## config.mk

```make
export PLATFORM = asap7
export DESIGN_NAME = hvsync_generator
export DESIGN_NICKNAME = d
export VERILOG_FILES = /design/src/rtl/hvsync_pkg.sv /design/src/rtl/hvsync_generator_timing_counter.sv /design/src/rtl/hvsync_generator.sv
export SDC_FILE = /design/constraint.sdc
export NUM_CORES = 1
export LEC_CHECK = 0
export ABC_AREA = 0
export BUFFER_PORTS_ARGS = -buffer_cell BUFx4_ASAP7_75t_R
export CAP_MARGIN = 20
export CELL_PAD_IN_SITES_DETAIL_PLACEMENT = 0
export CELL_PAD_IN_SITES_GLOBAL_PLACEMENT = 1
export CORE_ASPECT_RATIO = 0.5
export CORE_MARGIN = 0.5
export CORE_UTILIZATION = 48
export CORNER = WC
export DETAILED_ROUTE_END_ITERATION = 6
export PLACE_DENSITY_LB_ADDON = 0.1
export REMOVE_ABC_BUFFERS = 1
export SYNTH_ARGS = -nofsm -noshare
export SYNTH_HDL_FRONTEND = slang
export SYNTH_SLANG_ARGS = --single-unit
```

## constraint.sdc

```tcl
# times in ps, capacitances in fF
create_clock -name clk -period 810 [get_ports clk]
set_input_delay 81 -clock clk [delete_from_list [all_inputs] [get_ports clk]]
set_output_delay 81 -clock clk [all_outputs]
set_load 10 [all_outputs]
```

## src/rtl/hvsync_pkg.sv

```systemverilog
// Default VGA 640x480@60 timing constants and the shared 10-bit position type.
package hvsync_pkg;

  typedef logic [9:0] pos_t;

  localparam int unsigned H_DISPLAY_DEF = 640;
  localparam int unsigned H_FRONT_DEF   = 16;
  localparam int unsigned H_SYNC_DEF    = 96;
  localparam int unsigned H_BACK_DEF    = 48;
  localparam int unsigned V_DISPLAY_DEF = 480;
  localparam int unsigned V_FRONT_DEF   = 10;
  localparam int unsigned V_SYNC_DEF    = 2;
  localparam int unsigned V_BACK_DEF    = 33;

  localparam int unsigned H_TOTAL_DEF = H_DISPLAY_DEF + H_FRONT_DEF + H_SYNC_DEF + H_BACK_DEF;
  localparam int unsigned V_TOTAL_DEF = V_DISPLAY_DEF + V_FRONT_DEF + V_SYNC_DEF + V_BACK_DEF;

  function automatic logic in_window(input pos_t p, input pos_t lo, input pos_t hi);
    return (p >= lo) && (p <= hi);
  endfunction

endpackage

```

## src/rtl/hvsync_generator_timing_counter.sv

```systemverilog
// Wrap-around position counter with clock-enable; exposes the next value so
// downstream decode can be registered without adding latency.
module timing_counter
  import hvsync_pkg::*;
#(
  parameter int unsigned TOTAL = H_TOTAL_DEF
) (
  input  logic clk,
  input  logic rst_n,
  input  logic en_i,
  output pos_t count_o,
  output pos_t next_o,
  output logic wrap_o
);

  localparam pos_t LAST = pos_t'(TOTAL - 1);

  pos_t count_q, count_d;

  assign wrap_o = (count_q == LAST);

  always_comb begin
    count_d = count_q;
    if (en_i) begin
      count_d = wrap_o ? '0 : count_q + pos_t'(1);
    end
  end

  always_ff @(posedge clk or negedge rst_n) begin
    if (!rst_n) count_q <= '0;
    else        count_q <= count_d;
  end

  assign count_o = count_q;
  assign next_o  = count_d;

endmodule

```

## src/rtl/hvsync_generator.sv

```systemverilog
// VGA raster timing generator. Define HVSYNC_PIXEL_DIV2_EN to derive the pixel
// tick from every second clk edge (e.g. 50 MHz clk -> 25 MHz pixels).
module hvsync_generator
  import hvsync_pkg::*;
#(
  parameter int unsigned H_DISPLAY = H_DISPLAY_DEF,
  parameter int unsigned H_FRONT   = H_FRONT_DEF,
  parameter int unsigned H_SYNC    = H_SYNC_DEF,
  parameter int unsigned H_BACK    = H_BACK_DEF,
  parameter int unsigned V_DISPLAY = V_DISPLAY_DEF,
  parameter int unsigned V_FRONT   = V_FRONT_DEF,
  parameter int unsigned V_SYNC    = V_SYNC_DEF,
  parameter int unsigned V_BACK    = V_BACK_DEF
) (
  input  logic       clk,
  input  logic       reset,
  output logic       hsync,
  output logic       vsync,
  output logic       display_on,
  output logic [9:0] hpos,
  output logic [9:0] vpos
);

  localparam int unsigned H_TOTAL = H_DISPLAY + H_FRONT + H_SYNC + H_BACK;
  localparam int unsigned V_TOTAL = V_DISPLAY + V_FRONT + V_SYNC + V_BACK;

  localparam pos_t HS_START = pos_t'(H_DISPLAY + H_FRONT);
  localparam pos_t HS_END   = pos_t'(H_DISPLAY + H_FRONT + H_SYNC - 1);
  localparam pos_t VS_START = pos_t'(V_DISPLAY + V_FRONT);
  localparam pos_t VS_END   = pos_t'(V_DISPLAY + V_FRONT + V_SYNC - 1);
  localparam pos_t H_VIS    = pos_t'(H_DISPLAY);
  localparam pos_t V_VIS    = pos_t'(V_DISPLAY);

  logic tick;

`ifdef HVSYNC_PIXEL_DIV2_EN
  logic phase_q;

  always_ff @(posedge clk or negedge reset) begin
    if (!reset) phase_q <= 1'b0;
    else        phase_q <= ~phase_q;
  end

  assign tick = phase_q;
`else
  assign tick = 1'b1;
`endif

  pos_t h_q, h_d, v_q, v_d;
  logic h_wrap, v_wrap_unused;

  timing_counter #(.TOTAL(H_TOTAL)) u_hcnt (
    .clk     (clk),
    .rst_n   (reset),
    .en_i    (tick),
    .count_o (h_q),
    .next_o  (h_d),
    .wrap_o  (h_wrap)
  );

  timing_counter #(.TOTAL(V_TOTAL)) u_vcnt (
    .clk     (clk),
    .rst_n   (reset),
    .en_i    (tick & h_wrap),
    .count_o (v_q),
    .next_o  (v_d),
    .wrap_o  (v_wrap_unused)
  );

  // Decoding the next position keeps the registered strobes aligned with hpos/vpos.
  logic hsync_q, hsync_d, vsync_q, vsync_d, disp_q, disp_d;

  always_comb begin
    hsync_d = ~in_window(h_d, HS_START, HS_END);
    vsync_d = ~in_window(v_d, VS_START, VS_END);
    disp_d  = (h_d < H_VIS) && (v_d < V_VIS);
  end

  always_ff @(posedge clk or negedge reset) begin
    if (!reset) begin
      hsync_q <= 1'b1;
      vsync_q <= 1'b1;
      disp_q  <= 1'b1;
    end else if (tick) begin
      hsync_q <= hsync_d;
      vsync_q <= vsync_d;
      disp_q  <= disp_d;
    end
  end

  assign hsync      = hsync_q;
  assign vsync      = vsync_q;
  assign display_on = disp_q;
  assign hpos       = h_q;
  assign vpos       = v_q;

endmodule

```

==> results.md, run 1 <==
- Average cell area after synthesis: ~0.14 um^2
- Count of instances resized after the clock tree is built: 0
- Die footprint: ~54 um^2
- R2r endpoint: vsync
- Post-route fraction of the period consumed by the critical path: about 72%
- Clk buf depth: 2
- Element type at the critical path end: flop
- Post-synthesis instance total: 133
- Commonest cells after routing, fill and taps aside: INVx1_ASAP7_75t_R (29), BUFx4_ASAP7_75t_R (24), DFFASRHQNx1_ASAP7_75t_R (23), TIEHIx1_ASAP7_75t_R (23)
- TritonCTS clock tree: done
- Clock transition at the registers of the reported paths: 59 ps
- Synthesized cell area: between 15 and 20 um^2
- Commonest non-fill, non-tap cell in the layout: INVx1_ASAP7_75t_R
- Vias in the first global route: roughly 1200
- Fmax achieved: between 1500 and 2000 MHz
- Diodes inserted: 0
- Post-detailed-route via-to-cell ratio: 6.459
- Routed length per placed instance: about 1.5 um
- Clock latency on the worst-skew pair: between 70 and 80 ps
- Unrepaired setup endpoints after global routing: false
- LEAKAGE: 290.7 nW
- Design internal power: 0.00002036 W
- Post-layout minimum cycle time: 586.8 ps
- Critical path peak fanout: 11
- Maximum number of pins on one net before global-route repair: 24
- Summed area of non-filler cells in the final layout: 22.89 um^2
- Top-Level Pins: 25
- Root Buffer: BUFx2_ASAP7_75t_R
- Final number of max-transition violations: 0
- Height of the die: 5.433 um
- Remaining design rule violation count: 0
- Final HPWL DP: 242 um
- Die Wd: 9.866 um
- Number of warning messages in the yosys log: 1
- Power dissipated by switching net loads: approximately 0.0000088 W
- Number of nets in the layout: between 150 and 200
- Outcome: completed
- Req. time, crit path: 878 ps
- Worst hold slack: approximately 11 ps
- Power per unit of standard cell area: roughly 1300 nW/um^2
- Fraction of final layout cells sized beyond drive strength 1: 27.68%
- Hold Crit Class: input port to async pin
- Area growth from synthesis to layout: 21.33%
- Worst-case register-to-register setup slack: 223 ps
- Port-buffer cells: 24
- Initial standard-cell utilization of the core: 49.62%
- Combinational share of power: roughly 5%
- Proportion of synthesized chip area in sequential cells: 46.21%
- Share of synthesized registers carrying an async set or reset: 100.0%
- Number of iterations in the first detailed-routing pass: 3
- Setup TNS after final layout: 0 ps
- Placer congestion estimate: 0.5031
- Max-capacitance violation count: 0
- Total length of routed wires: 319 um
- Number of CTS-inserted buffers: 3
- Worst voltage drop across the vdd grid: 574.2 uV
- Sequential fraction of design power: between 50 and 60%
- Number of sinks driven by the clock tree: 23
- Slew at the pin with the worst max-slew slack: 128.3 ps
- Count of different cell masters after synthesis: 27
- M4 routed wirelength: 27 um
- H-tree depth: 1
- Via total after detailed routing: 1350
- Synthesized flop and latch total: 23
- M3 wire len: 150 um
- Remaining Overflow, GRT: 0
- Post-CTS Setup Bufs: 0
- Proportion of total power due to net switching: 29.78%
- DR iter-0 viols: 19
- Startpoint-to-endpoint class of the critical path: flop to flop
- Floorplan row count: 16
- Final count of negative-setup-slack endpoints: 0
- DRT antenna net count: 0
- Area of the placeable core: roughly 38 um^2
- Final hold violation count: 0
- Arrival time of data at the critical path endpoint: 655 ps
- Worst Skew: 7.116 ps
- Overall routing resource usage: 7.869%
- First-pass GRT wire length: ~530 um
- Share of power burned in the clock network: 39.4%
- Primary flip-flop cell chosen by synthesis mapping: DFFASRHQNx1_ASAP7_75t_R
- RR Startpoint: u_hcnt.count_o[0]
- Total power of the final layout: 0.00002941 W
- Total cell area at the placement stage: 22.60 um^2
- CP startpoint kind: flop
- WL M2: 137 um
- Worst reg-to-reg path cell count: 5
- Worst slew margin relative to its limit: 59.90%
- Number of buffers inserted for hold repair after clock tree synthesis: 0
-- cell usage after synthesis (3+ instances only) --
cell type	number	area, um^2
AND2x2_ASAP7_75t_R	3	0.2624
AND4x1_ASAP7_75t_R	3	0.3062
AOI21x1_ASAP7_75t_R	5	0.5832
DFFASRHQNx1_ASAP7_75t_R	23	8.719
INVx1_ASAP7_75t_R	29	1.268
NAND2x1_ASAP7_75t_R	4	0.3499
NOR2x1_ASAP7_75t_R	8	0.6998
OR2x2_ASAP7_75t_R	5	0.4374
OR3x1_ASAP7_75t_R	8	0.6998
OR4x1_ASAP7_75t_R	8	0.8165
OR5x1_ASAP7_75t_R	5	0.5832
XNOR2x2_ASAP7_75t_R	8	1.283
-- sequential cells by signal, indices dropped and copies added (netlist names) --
name,cells
hsync,1
u_vcnt.count_o,10
u_hcnt.count_o,10
vsync,1
display_on,1
-- how the worst max path moves through the flow --
stage / startpoint / to / depth (start not counted)
final: u_hcnt.count_o[0] / vsync / 5
after detailed placement: u_hcnt.count_o[0] / vsync / 5
after global placement: u_hcnt.count_o[0] / vsync / 5
after global routing: u_hcnt.count_o[0] / vsync / 5
after floorplan: u_hcnt.count_o[0] / vsync / 5
after CTS: u_hcnt.count_o[0] / vsync / 5
-- area by class of cell --
type	count	area, um^2
multi-input cells	74	8.223
well taps	32	0.9331
repair buffers	24	2.449
tie cells	23	1.006
fillers	216	15.13
inverters	29	1.268
clock buffers	4	0.2916
flip-flops and latches	23	8.719
-- cells by family (layout without fill, tap and decap cells) --
family / after synthesis / after routing / synth area share (%)
and+or+nand+nor: 49 / 49 / 25.81
AOI/OAI and AO/OA: 16 / 16 / 10.12
other: 1 / 23 / 0.2318
xor gates and xnor gates: 9 / 9 / 7.651
buffers and inverters: 35 / 57 / 9.969
DFF: 23 / 23 / 46.21
-- worst max-delay path: stages, from the launching register on --
cell	delay, ps
DFFASRHQNx1_ASAP7_75t_R	130
OR5x1_ASAP7_75t_R	130
OR5x1_ASAP7_75t_R	130
OA21x2_ASAP7_75t_R	56
OR4x1_ASAP7_75t_R	62
OR5x1_ASAP7_75t_R	73
-- per-layer routing --
| metal | GRT usage (%) | up-vias | share of wire (%) |
|---|---|---|---|
| M5 | 1.290 | 0 | 1.3 |
| M1 | - | 505 | - |
| M3 | 14.77 | 77 | 47 |
| M2 | 19.23 | 752 | 43 |
| M7 | 0 | - | 0 |
| M6 | 0 | 0 | 0 |
| M4 | 3.187 | 16 | 8.5 |
-- through the flow --
step	util (%)	setup slack, ps	std cells
2_1_floorplan	-	257.8	149
3_3_place_gp	59.43	238.8	205
3_5_place_dp	59.43	231.6	205
4_1_cts	60.20	223.0	209
5_1_grt	60.20	208.3	209
6_report	60.20	223.2	209
-- power by group through the flow --
stage	sequential, W	clock (W)	combinational, W
2_1_floorplan	0.0000170	0	0.000000705
3_3_place_gp	0.0000170	0	0.00000140
3_5_place_dp	0.0000170	0	0.00000141
4_1_cts	0.0000164	0.0000118	0.00000141
5_1_grt	0.0000164	0.0000126	0.00000156
6_report	0.0000164	0.0000116	0.00000143
Note: power is estimated with default switching activity, not from simulation.
==> run 2, diff against run 1 <==
--- a/config.mk
+++ b/config.mk
@@ -5,14 +5,14 @@
 export SDC_FILE = /design/constraint.sdc
 export NUM_CORES = 1
 export LEC_CHECK = 0
-export ABC_AREA = 0
+export ABC_AREA = 1
 export BUFFER_PORTS_ARGS = -buffer_cell BUFx4_ASAP7_75t_R
 export CAP_MARGIN = 20
 export CELL_PAD_IN_SITES_DETAIL_PLACEMENT = 0
 export CELL_PAD_IN_SITES_GLOBAL_PLACEMENT = 1
 export CORE_ASPECT_RATIO = 0.5
 export CORE_MARGIN = 0.5
-export CORE_UTILIZATION = 48
+export CORE_UTILIZATION = 46
 export CORNER = WC
 export DETAILED_ROUTE_END_ITERATION = 6
 export PLACE_DENSITY_LB_ADDON = 0.1
==> constraint.sdc (replaced) <==
# times in ps, capacitances in fF
create_clock -name clk -period 570 [get_ports clk]
set_input_delay 57 -clock clk [delete_from_list [all_inputs] [get_ports clk]]
set_output_delay 57 -clock clk [all_outputs]
set_load 10 [all_outputs]
==> run 2 against run 1 <==
Fmax grew 15%. Critical endpoint unchanged. Core utilization shrank 2.2 points. Sequential cell count is the same. Cell count grew 29%. Worst setup slack lost 160 ps. Clock skew grew 0.74 ps. Clock power grew 54%. Total power grew 47%. Via count grew 17%. Synthesized area grew 30%. Wire length grew 28%.
==> results.md, run 2 <==
- Outcome: completed
- Most common library cells after synthesis: NOR2x1_ASAP7_75t_R (32), INVx1_ASAP7_75t_R (28), NAND2x1_ASAP7_75t_R (25)
- Commonest non-fill, non-tap cell in the layout: NOR2x1_ASAP7_75t_R
- Arrival time of data at the critical path endpoint: 563 ps (-92 ps)
- Summed area of non-filler cells in the final layout: 28.93 um^2 (+26%)
- Area of the placeable core: 49.86 um^2 (+31%)
- Share of the synthesized area in the top cell type: 35.49% (-11 points)
- Die Wd: 11.34 um (+15%)
- Number of sinks driven by the clock tree: 23 (unchanged)
- Maximum number of pins on one net before global-route repair: 24 (unchanged)
- DR iter-0 viols: 13 (-6)
- RR Startpoint: u_hcnt.count_o[0]
- Biggest cell delay along the critical path: 134 ps (+4 ps)
- Count of instances resized after the clock tree is built: 0 (unchanged)
- Number of buffers inserted for hold repair after clock tree synthesis: 1 (+1)
- Post-synthesis cell type with the largest combined area: DFFASRHQNx1_ASAP7_75t_R
- Die footprint: 69.91 um^2 (+30%)
- Slew at the pin with the worst max-slew slack: 111.4 ps (-16.92 ps)
- Port-buffer cells: 24 (unchanged)
- Initial standard-cell utilization of the core: 49.27% (-0.35 points)
- Root Buffer: BUFx2_ASAP7_75t_R
- Post-synthesis instance total: 187 (+41%)
- Element type at the critical path end: flop
- Overall routing resource usage: 8.017% (+0.15 points)
- Unrepaired setup endpoints after global routing: false
- Setup TNS after final layout: 0 ps (unchanged)
- Critical path peak fanout: 8 (-3)
- Post-route fraction of the period consumed by the critical path: 89.72% (+17 points)
- Commonest cells after routing, fill and taps aside: NOR2x1_ASAP7_75t_R (32), INVx1_ASAP7_75t_R (28), NAND2x1_ASAP7_75t_R (25), BUFx4_ASAP7_75t_R (24)
- Most numerous cell in the Yosys netlist: NOR2x1_ASAP7_75t_R
- Top-Level Pins: 25 (unchanged)
- Critical Path Start: u_hcnt.count_o[0]
- Synthesized flop and latch total: 23 (unchanged)
- H-tree depth: 1 (unchanged)
- Final HPWL DP: 326 um (+35%)
- Floorplan row count: 18 (+2)
- Proportion of synthesized chip area in sequential cells: 35.49% (-11 points)
- Number of warning messages in the yosys log: 1 (unchanged)
- Fmax achieved: 1955 MHz (+15%)
- Clk buf depth: 2 (unchanged)
- CP startpoint kind: flop
- Final number of max-transition violations: 0 (unchanged)
- Number of CTS-inserted buffers: 3 (unchanged)
- First-pass GRT wire length: 686 um (+29%)
- Placer congestion estimate: 0.5530 (+9.9%)
- Final worst-path setup slack: 58.59 ps (-164.6 ps)
- Post-detailed-route via-to-cell ratio: 5.863 (-9.2%)
- Family of cells with the greatest summed delay on the critical path: simple AND/OR/NAND/NOR gates
- Routed length per placed instance: 1.507 um (-1.2%)
- Worst slack after detailed placement: 69.82 ps (-161.7 ps)
- Post-layout minimum cycle time: 511.4 ps (-75.37 ps)
- TritonCTS clock tree: done
- Vias in the first global route: 1491 (+24%)
- Average cell area after synthesis: 0.1314 um^2 (-7.4%)
- Clock latency on the worst-skew pair: 76 ps (+5 ps)
- LEAKAGE: 370.0 nW (+27%)
- Remaining design rule violation count: 0 (unchanged)
- Count of different cell masters after synthesis: 22 (-19%)
- Via total after detailed routing: 1583 (+17%)
- Fraction of final layout cells sized beyond drive strength 1: 28.21% (+0.52 points)
- Final hold violation count: 0 (unchanged)
- Diodes inserted: 0 (unchanged)
- Total cell area at the placement stage: 28.55 um^2 (+26%)
- Hold Crit Class: input port to async pin
- Primary flip-flop cell chosen by synthesis mapping: DFFASRHQNx1_ASAP7_75t_R
- Post-CTS Setup Bufs: 0 (unchanged)
- Number of placed instances, taps included: 265 (+29%)
- Share of synthesized registers carrying an async set or reset: 100.0% (unchanged)
- DRT antenna net count: 0 (unchanged)
- Area growth from synthesis to layout: 17.75%
- Remaining Overflow, GRT: 0 (unchanged)
- Total length of routed wires: 407 um (+28%)
- Worst slew margin relative to its limit: 65.19% (+5.3 points)
- Clock transition at the registers of the reported paths: 69 ps (+10 ps)
- Total power of the final layout: 0.00004331 W (+47%)
- Req. time, crit path: 622 ps (-257 ps)
- Cells along the critical path: NOR2x2, NAND2x2, NOR2x2, NAND2x2, BUFx2, OAI21x1, AOI21x1, NAND2x1, NOR2x2, NAND2x2
- Startpoint-to-endpoint class of the critical path: flop to flop
- CP bufs+invs: 1 (+1)
- Top post-synthesis cells by area: DFFASRHQNx1_ASAP7_75t_R (35%), NOR2x1_ASAP7_75t_R (11%), NAND2x1_ASAP7_75t_R (8.9%), OAI21x1_ASAP7_75t_R (8.5%), XOR2x2_ASAP7_75t_R (5.2%)
- Number of iterations in the first detailed-routing pass: 2 (-1)
- Post-route non-filler standard cell count: 270 (+29%)
- Height of the die: 6.168 um (+14%)
- Final count of negative-setup-slack endpoints: 0 (unchanged)
- Synthesized cell area: 24.57 um^2 (+30%)
- Number of nets in the layout: 237 (+32%)
- Power per unit of standard cell area: 1497 nW/um^2 (+17%)
- Worst voltage drop across the vdd grid: 873.5 uV (+52%)
- Max-capacitance violation count: 0 (unchanged)
- CP max stage cell: DFFASRHQNx1_ASAP7_75t_R
- Worst Skew: 7.856 ps (+0.7401 ps)
run 2: cell types whose count changed after synthesis, sizes merged, moves of 5 or more:
cell | before | now
OAI21 | 2 | 18
OR5 | 5 | 0
NOR2 | 8 | 38
NAND3 | 2 | 7
NAND2 | 4 | 31
OR3 | 8 | 0
OR4 | 8 | 0
XOR2 | 1 | 8
INV | 29 | 35
XNOR2 | 8 | 0
run 2: where the power goes:
group,internal (W),switching (W)
clock network,0.00000507,0.0000128
logic,0.000000201,0.00000161
registers,0.0000232,0
total,0.0000285,0.0000144
run 2: path summary, 6_finish.rpt:
check / endpoint / slack, ps / depth (start not counted)
min in group clk: u_hcnt.count_o[0] / 91 / 0
min reg2reg: u_hcnt.count_o[0] / 91 / 0
min: u_hcnt.count_o[2] / 2 / 2
max in group asynchronous: display_on / 504 / 2
max: vsync / 59 / 10
max reg2reg: vsync / 59 / 10
run 2: metal layers:
metal	global-route usage [%]	routed length (um)	share of wire (%)	vias up
M3	14.78	179	44	68
M6	0	0	0	0
M2	20.70	188	46	872
M5	1.262	8	2.0	0
M7	0	0	0	-
M1	-	-	-	628
M4	2.591	30	7.4	15
run 2: cells by family after synthesis:
family / after synthesis / synth area share [%]
AND/OR/NAND/NOR: 89 / 38.10
XOR/XNOR: 8 / 5.223
other: 1 / 0.1780
AO/OA/AOI/OAI: 26 / 11.99
buffers and inverters: 40 / 9.021
flip-flops: 23 / 35.49
run 2: cell type report:
type	count	area, um^2
clock buffer	3	0.2187
clock inverter	1	0.08748
fill	289	20.94
inverter	35	1.662
multi-input combinational	123	13.59
sequential	23	8.719
tap	36	1.050
tie	23	1.006
timing repair buffer	26	2.595
run 2: through the flow:
stage | util, % | hold slack (ps)
after floorplan | - | 14.16
after global placement | 57.25 | 80.67
after detailed placement | 57.25 | 81.72
after CTS | 58.01 | 1.554
after global routing | 58.01 | 1.621
final | 58.01 | 1.845
==> run 3, diff against run 2 <==
--- a/config.mk
+++ b/config.mk
@@ -6,17 +6,20 @@
 export NUM_CORES = 1
 export LEC_CHECK = 0
 export ABC_AREA = 1
-export BUFFER_PORTS_ARGS = -buffer_cell BUFx4_ASAP7_75t_R
 export CAP_MARGIN = 20
 export CELL_PAD_IN_SITES_DETAIL_PLACEMENT = 0
 export CELL_PAD_IN_SITES_GLOBAL_PLACEMENT = 1
 export CORE_ASPECT_RATIO = 0.5
 export CORE_MARGIN = 0.5
-export CORE_UTILIZATION = 46
+export CORE_UTILIZATION = 50
 export CORNER = WC
 export DETAILED_ROUTE_END_ITERATION = 6
+export DONT_BUFFER_PORTS = 1
 export PLACE_DENSITY_LB_ADDON = 0.1
 export REMOVE_ABC_BUFFERS = 1
+export SKIP_CTS_REPAIR_TIMING = 1
 export SYNTH_ARGS = -nofsm -noshare
 export SYNTH_HDL_FRONTEND = slang
+export SYNTH_HIERARCHICAL = 1
+export SYNTH_MINIMUM_KEEP_SIZE = 0
 export SYNTH_SLANG_ARGS = --single-unit
==> run 3 against run 2 <==
Non-clock buffer count decreased by 12. Wire length decreased by 6.9%. Clock skew shrank 0.16 ps. Clock power up 22%. Global-route usage down 0.33 points. Worst setup slack got worse by 35 ps. Fmax shrank 6.3%. Hold slack better by 21 ps. Sequential power up 110%. Sequential cell count stayed put. Total power grew to 3.9 times the previous value. Critical path type unchanged. Largest power group is now combinational logic.
==> results.md, run 3 <==
- Outcome: completed
- Worst reg-to-reg path cell count: 13 (+3)
- Fill cell instance count of the final layout: 281 (-2.8%)
- Via total after detailed routing: 1447 (-8.6%)
- Power per unit of standard cell area: 6130 nW/um^2 (+310%)
- Maximum number of pins on one net before global-route repair: 24 (unchanged)
- Average cell area after synthesis: 0.1374 um^2 (+4.6%)
- Worst slew margin relative to its limit: 44.60% (-21 points)
- Family of cells with the greatest summed delay on the critical path: simple AND/OR/NAND/NOR gates
- Final hold violation count: 0 (unchanged)
- LEAKAGE: 273.7 nW (-26%)
- Worst Skew: 7.697 ps (-0.1592 ps)
- Combinational share of power: 57.4% (+52 points)
- Remaining Overflow, GRT: 0 (unchanged)
- CP bufs+invs: 3 (+2)
- DRT antenna net count: 0 (unchanged)
- First-pass GRT wire length: 632 um (-7.9%)
- Number of iterations in the first detailed-routing pass: 2 (unchanged)
- Utilization of the core after routing: 57.67% (-0.34 points)
- Setup TNS after final layout: 0 ps (unchanged)
- Port-buffer cells: 0 (-100%)
- Number of CTS-inserted buffers: 3 (unchanged)
- Startpoint-to-endpoint class of the critical path: flop to flop
- Logic depth of the worst setup path including buffers: 13 (+3)
- Number of placed instances, taps included: 243 (-8.3%)
- Sequential fraction of design power: 29.6% (-24 points)
- Power dissipated by switching net loads: 0.00008904 W (+520%)
- Post-route non-filler standard cell count: 249 (-7.8%)
- Post-detailed-route via-to-cell ratio: 5.811 (-0.88%)
- Number of warning messages in the yosys log: 34 (+33)
- TritonCTS clock tree: done
- Most common cell type on the critical path: NOR2x2_ASAP7_75t_R
- Commonest cells after routing, fill and taps aside: INVx1_ASAP7_75t_R (24), TIEHIx1_ASAP7_75t_R (24), DFFASRHQNx1_ASAP7_75t_R (23), NOR2x1_ASAP7_75t_R (22), BUFx2_ASAP7_75t_R (17)
- Worst voltage drop across the vdd grid: 2019 uV (+130%)
- Final count of negative-setup-slack endpoints: 0 (unchanged)
- Initial standard-cell utilization of the core: 50.92% (+1.7 points)
- Floorplan row count: 18 (unchanged)
- Final number of max-transition violations: 0 (unchanged)
- Proportion of total power due to net switching: 53.03% (+20 points)
- RR Startpoint: u_hcnt/count_o[1]
- Arrival time of data at the critical path endpoint: 596 ps (+33 ps)
- Diodes inserted: 0 (unchanged)
- Placer congestion estimate: 0.5188 (-6.2%)
- Number of nets in the layout: 216 (-8.9%)
- Area growth from synthesis to layout: 13.26%
- Vias in the first global route: 1380 (-7.4%)
- Top-Level Pins: 25 (unchanged)
- Critical Path Start: u_hcnt/count_o[1]
- Share of power burned in the clock network: 13.0% (-28 points)
- Total length of routed wires: 379 um (-6.9%)
- Clock latency on the worst-skew pair: 73 ps (-3 ps)
- Hold Crit Class: input port to async pin
- CP max stage cell: DFFASRHQNx1_ASAP7_75t_R
- Slew at the pin with the worst max-slew slack: 177.3 ps (+65.87 ps)
- M3 wire len: 172 um (-3.9%)
- Fmax achieved: 1831 MHz (-6.3%)
- WL M2: 168 um (-11%)
- Clk buf depth: 2 (unchanged)
- Post-route fraction of the period consumed by the critical path: 95.80% (+6.1 points)
- Routed length per placed instance: 1.522 um (+0.97%)
- Synthesized cell area: 24.19 um^2 (-1.5%)
- Post-synthesis instance total: 176 (-5.9%)
- Unrepaired setup endpoints after global routing: false
- Design internal power: 0.00007861 W (+180%)
- Fraction of final layout cells sized beyond drive strength 1: 32.39% (+4.2 points)
- Biggest cell delay along the critical path: 128 ps (-6 ps)
- Element type at the critical path end: flop
- Height of the die: 5.918 um (-4.1%)
- Max-capacitance violation count: 0 (unchanged)
- Die footprint: 64.13 um^2 (-8.3%)
- Area of the placeable core: 47.50 um^2 (-4.7%)
- CP startpoint kind: flop
- Post-layout minimum cycle time: 546.0 ps (+34.64 ps)
- Req. time, crit path: 620 ps (about the same)
- Total power of the final layout: 0.0001679 W (+290%)
- H-tree depth: 1 (unchanged)
- Uppermost layer routed: M5
- Root Buffer: BUFx2_ASAP7_75t_R
- Remaining design rule violation count: 0 (unchanged)
- DR iter-0 viols: 11 (-2)
- Overall routing resource usage: 7.692% (-0.33 points)
- Critical path peak fanout: 4 (-4)
- M4 routed wirelength: 30 um (unchanged)
- Die Wd: 10.84 um (-4.4%)
- Number of sinks driven by the clock tree: 23 (unchanged)
- Cells along the critical path: NOR2x2, NAND2x2, INVx2, AND2x2, INVx3, NOR2x2, AND4x2, NAND2x1, INVx1, NOR2x1, NAND3x1, NOR2x2, NAND2x2
- Clock transition at the registers of the reported paths: 65 ps (-4 ps)
- Final HPWL DP: 308.2 um (-5.5%)
-- run 3: cell type report --
cell class              instances  area, um^2  area share (%)
flip-flops and latches         23       8.719           31.83
repair buffers                 14       1.021           3.725
tie cells                      24       1.050           3.832
multi-input cells             110       13.18           48.11
inverters                      38       1.954           7.131
well taps                      36       1.050           3.832
clock buffers                   4      0.4228           1.543
-- run 3: worst reg2reg max path, stage by stage, from the launching register on --
cell	delay, ps
DFFASRHQNx1_ASAP7_75t_R	128
NOR2x2_ASAP7_75t_R	42
NAND2x2_ASAP7_75t_R	23
INVx2_ASAP7_75t_R	16
AND2x2_ASAP7_75t_R	48
INVx3_ASAP7_75t_R	26
NOR2x2_ASAP7_75t_R	23
AND4x2_ASAP7_75t_R	65
NAND2x1_ASAP7_75t_R	23
INVx1_ASAP7_75t_R	19
NOR2x1_ASAP7_75t_R	24
NAND3x1_ASAP7_75t_R	36
NOR2x2_ASAP7_75t_R	32
NAND2x2_ASAP7_75t_R	22
-- run 3: layer usage --
| layer | track usage, % | vias up |
|---|---|---|
| M5 | 1.040 | 0 |
| M2 | 18.63 | 803 |
| M3 | 14.79 | 58 |
| M7 | 0 | - |
| M4 | 3.198 | 13 |
| M6 | 0 | 0 |
| M1 | - | 573 |
-- run 3: power by group through the flow --
stage	clock network (W)	registers, W	logic [W]
2_1_floorplan	0	0.0000537	0.0000813
3_3_place_gp	0	0.0000504	0.0000956
3_5_place_dp	0	0.0000507	0.0000957
4_1_cts	0.0000221	0.0000498	0.0000959
5_1_grt	0.0000231	0.0000501	0.0000998
6_report	0.0000218	0.0000497	0.0000964
-- run 3: through the flow --
step | hold slack (ps) | cell area [um^2] | setup slack [ps]
6_report | 23.23 | 27.40 | 23.95
5_1_grt | 24.23 | 27.40 | 5.570
4_1_cts | -79.79 | 27.25 | 22.80
3_5_place_dp | 16.36 | 26.83 | 30.28
3_3_place_gp | 17.97 | 26.83 | 38.82
2_1_floorplan | 14.16 | 24.90 | 11.08
-- run 3: final timing paths --
kind | to | slack, ps
min | u_vcnt/count_o[2] | 23
max reg2reg | vsync | 24
max in group asynchronous | hsync | 457
max | vsync | 24
min reg2reg | u_vcnt/count_o[8] | 116
min in group clk | u_vcnt/count_o[8] | 116
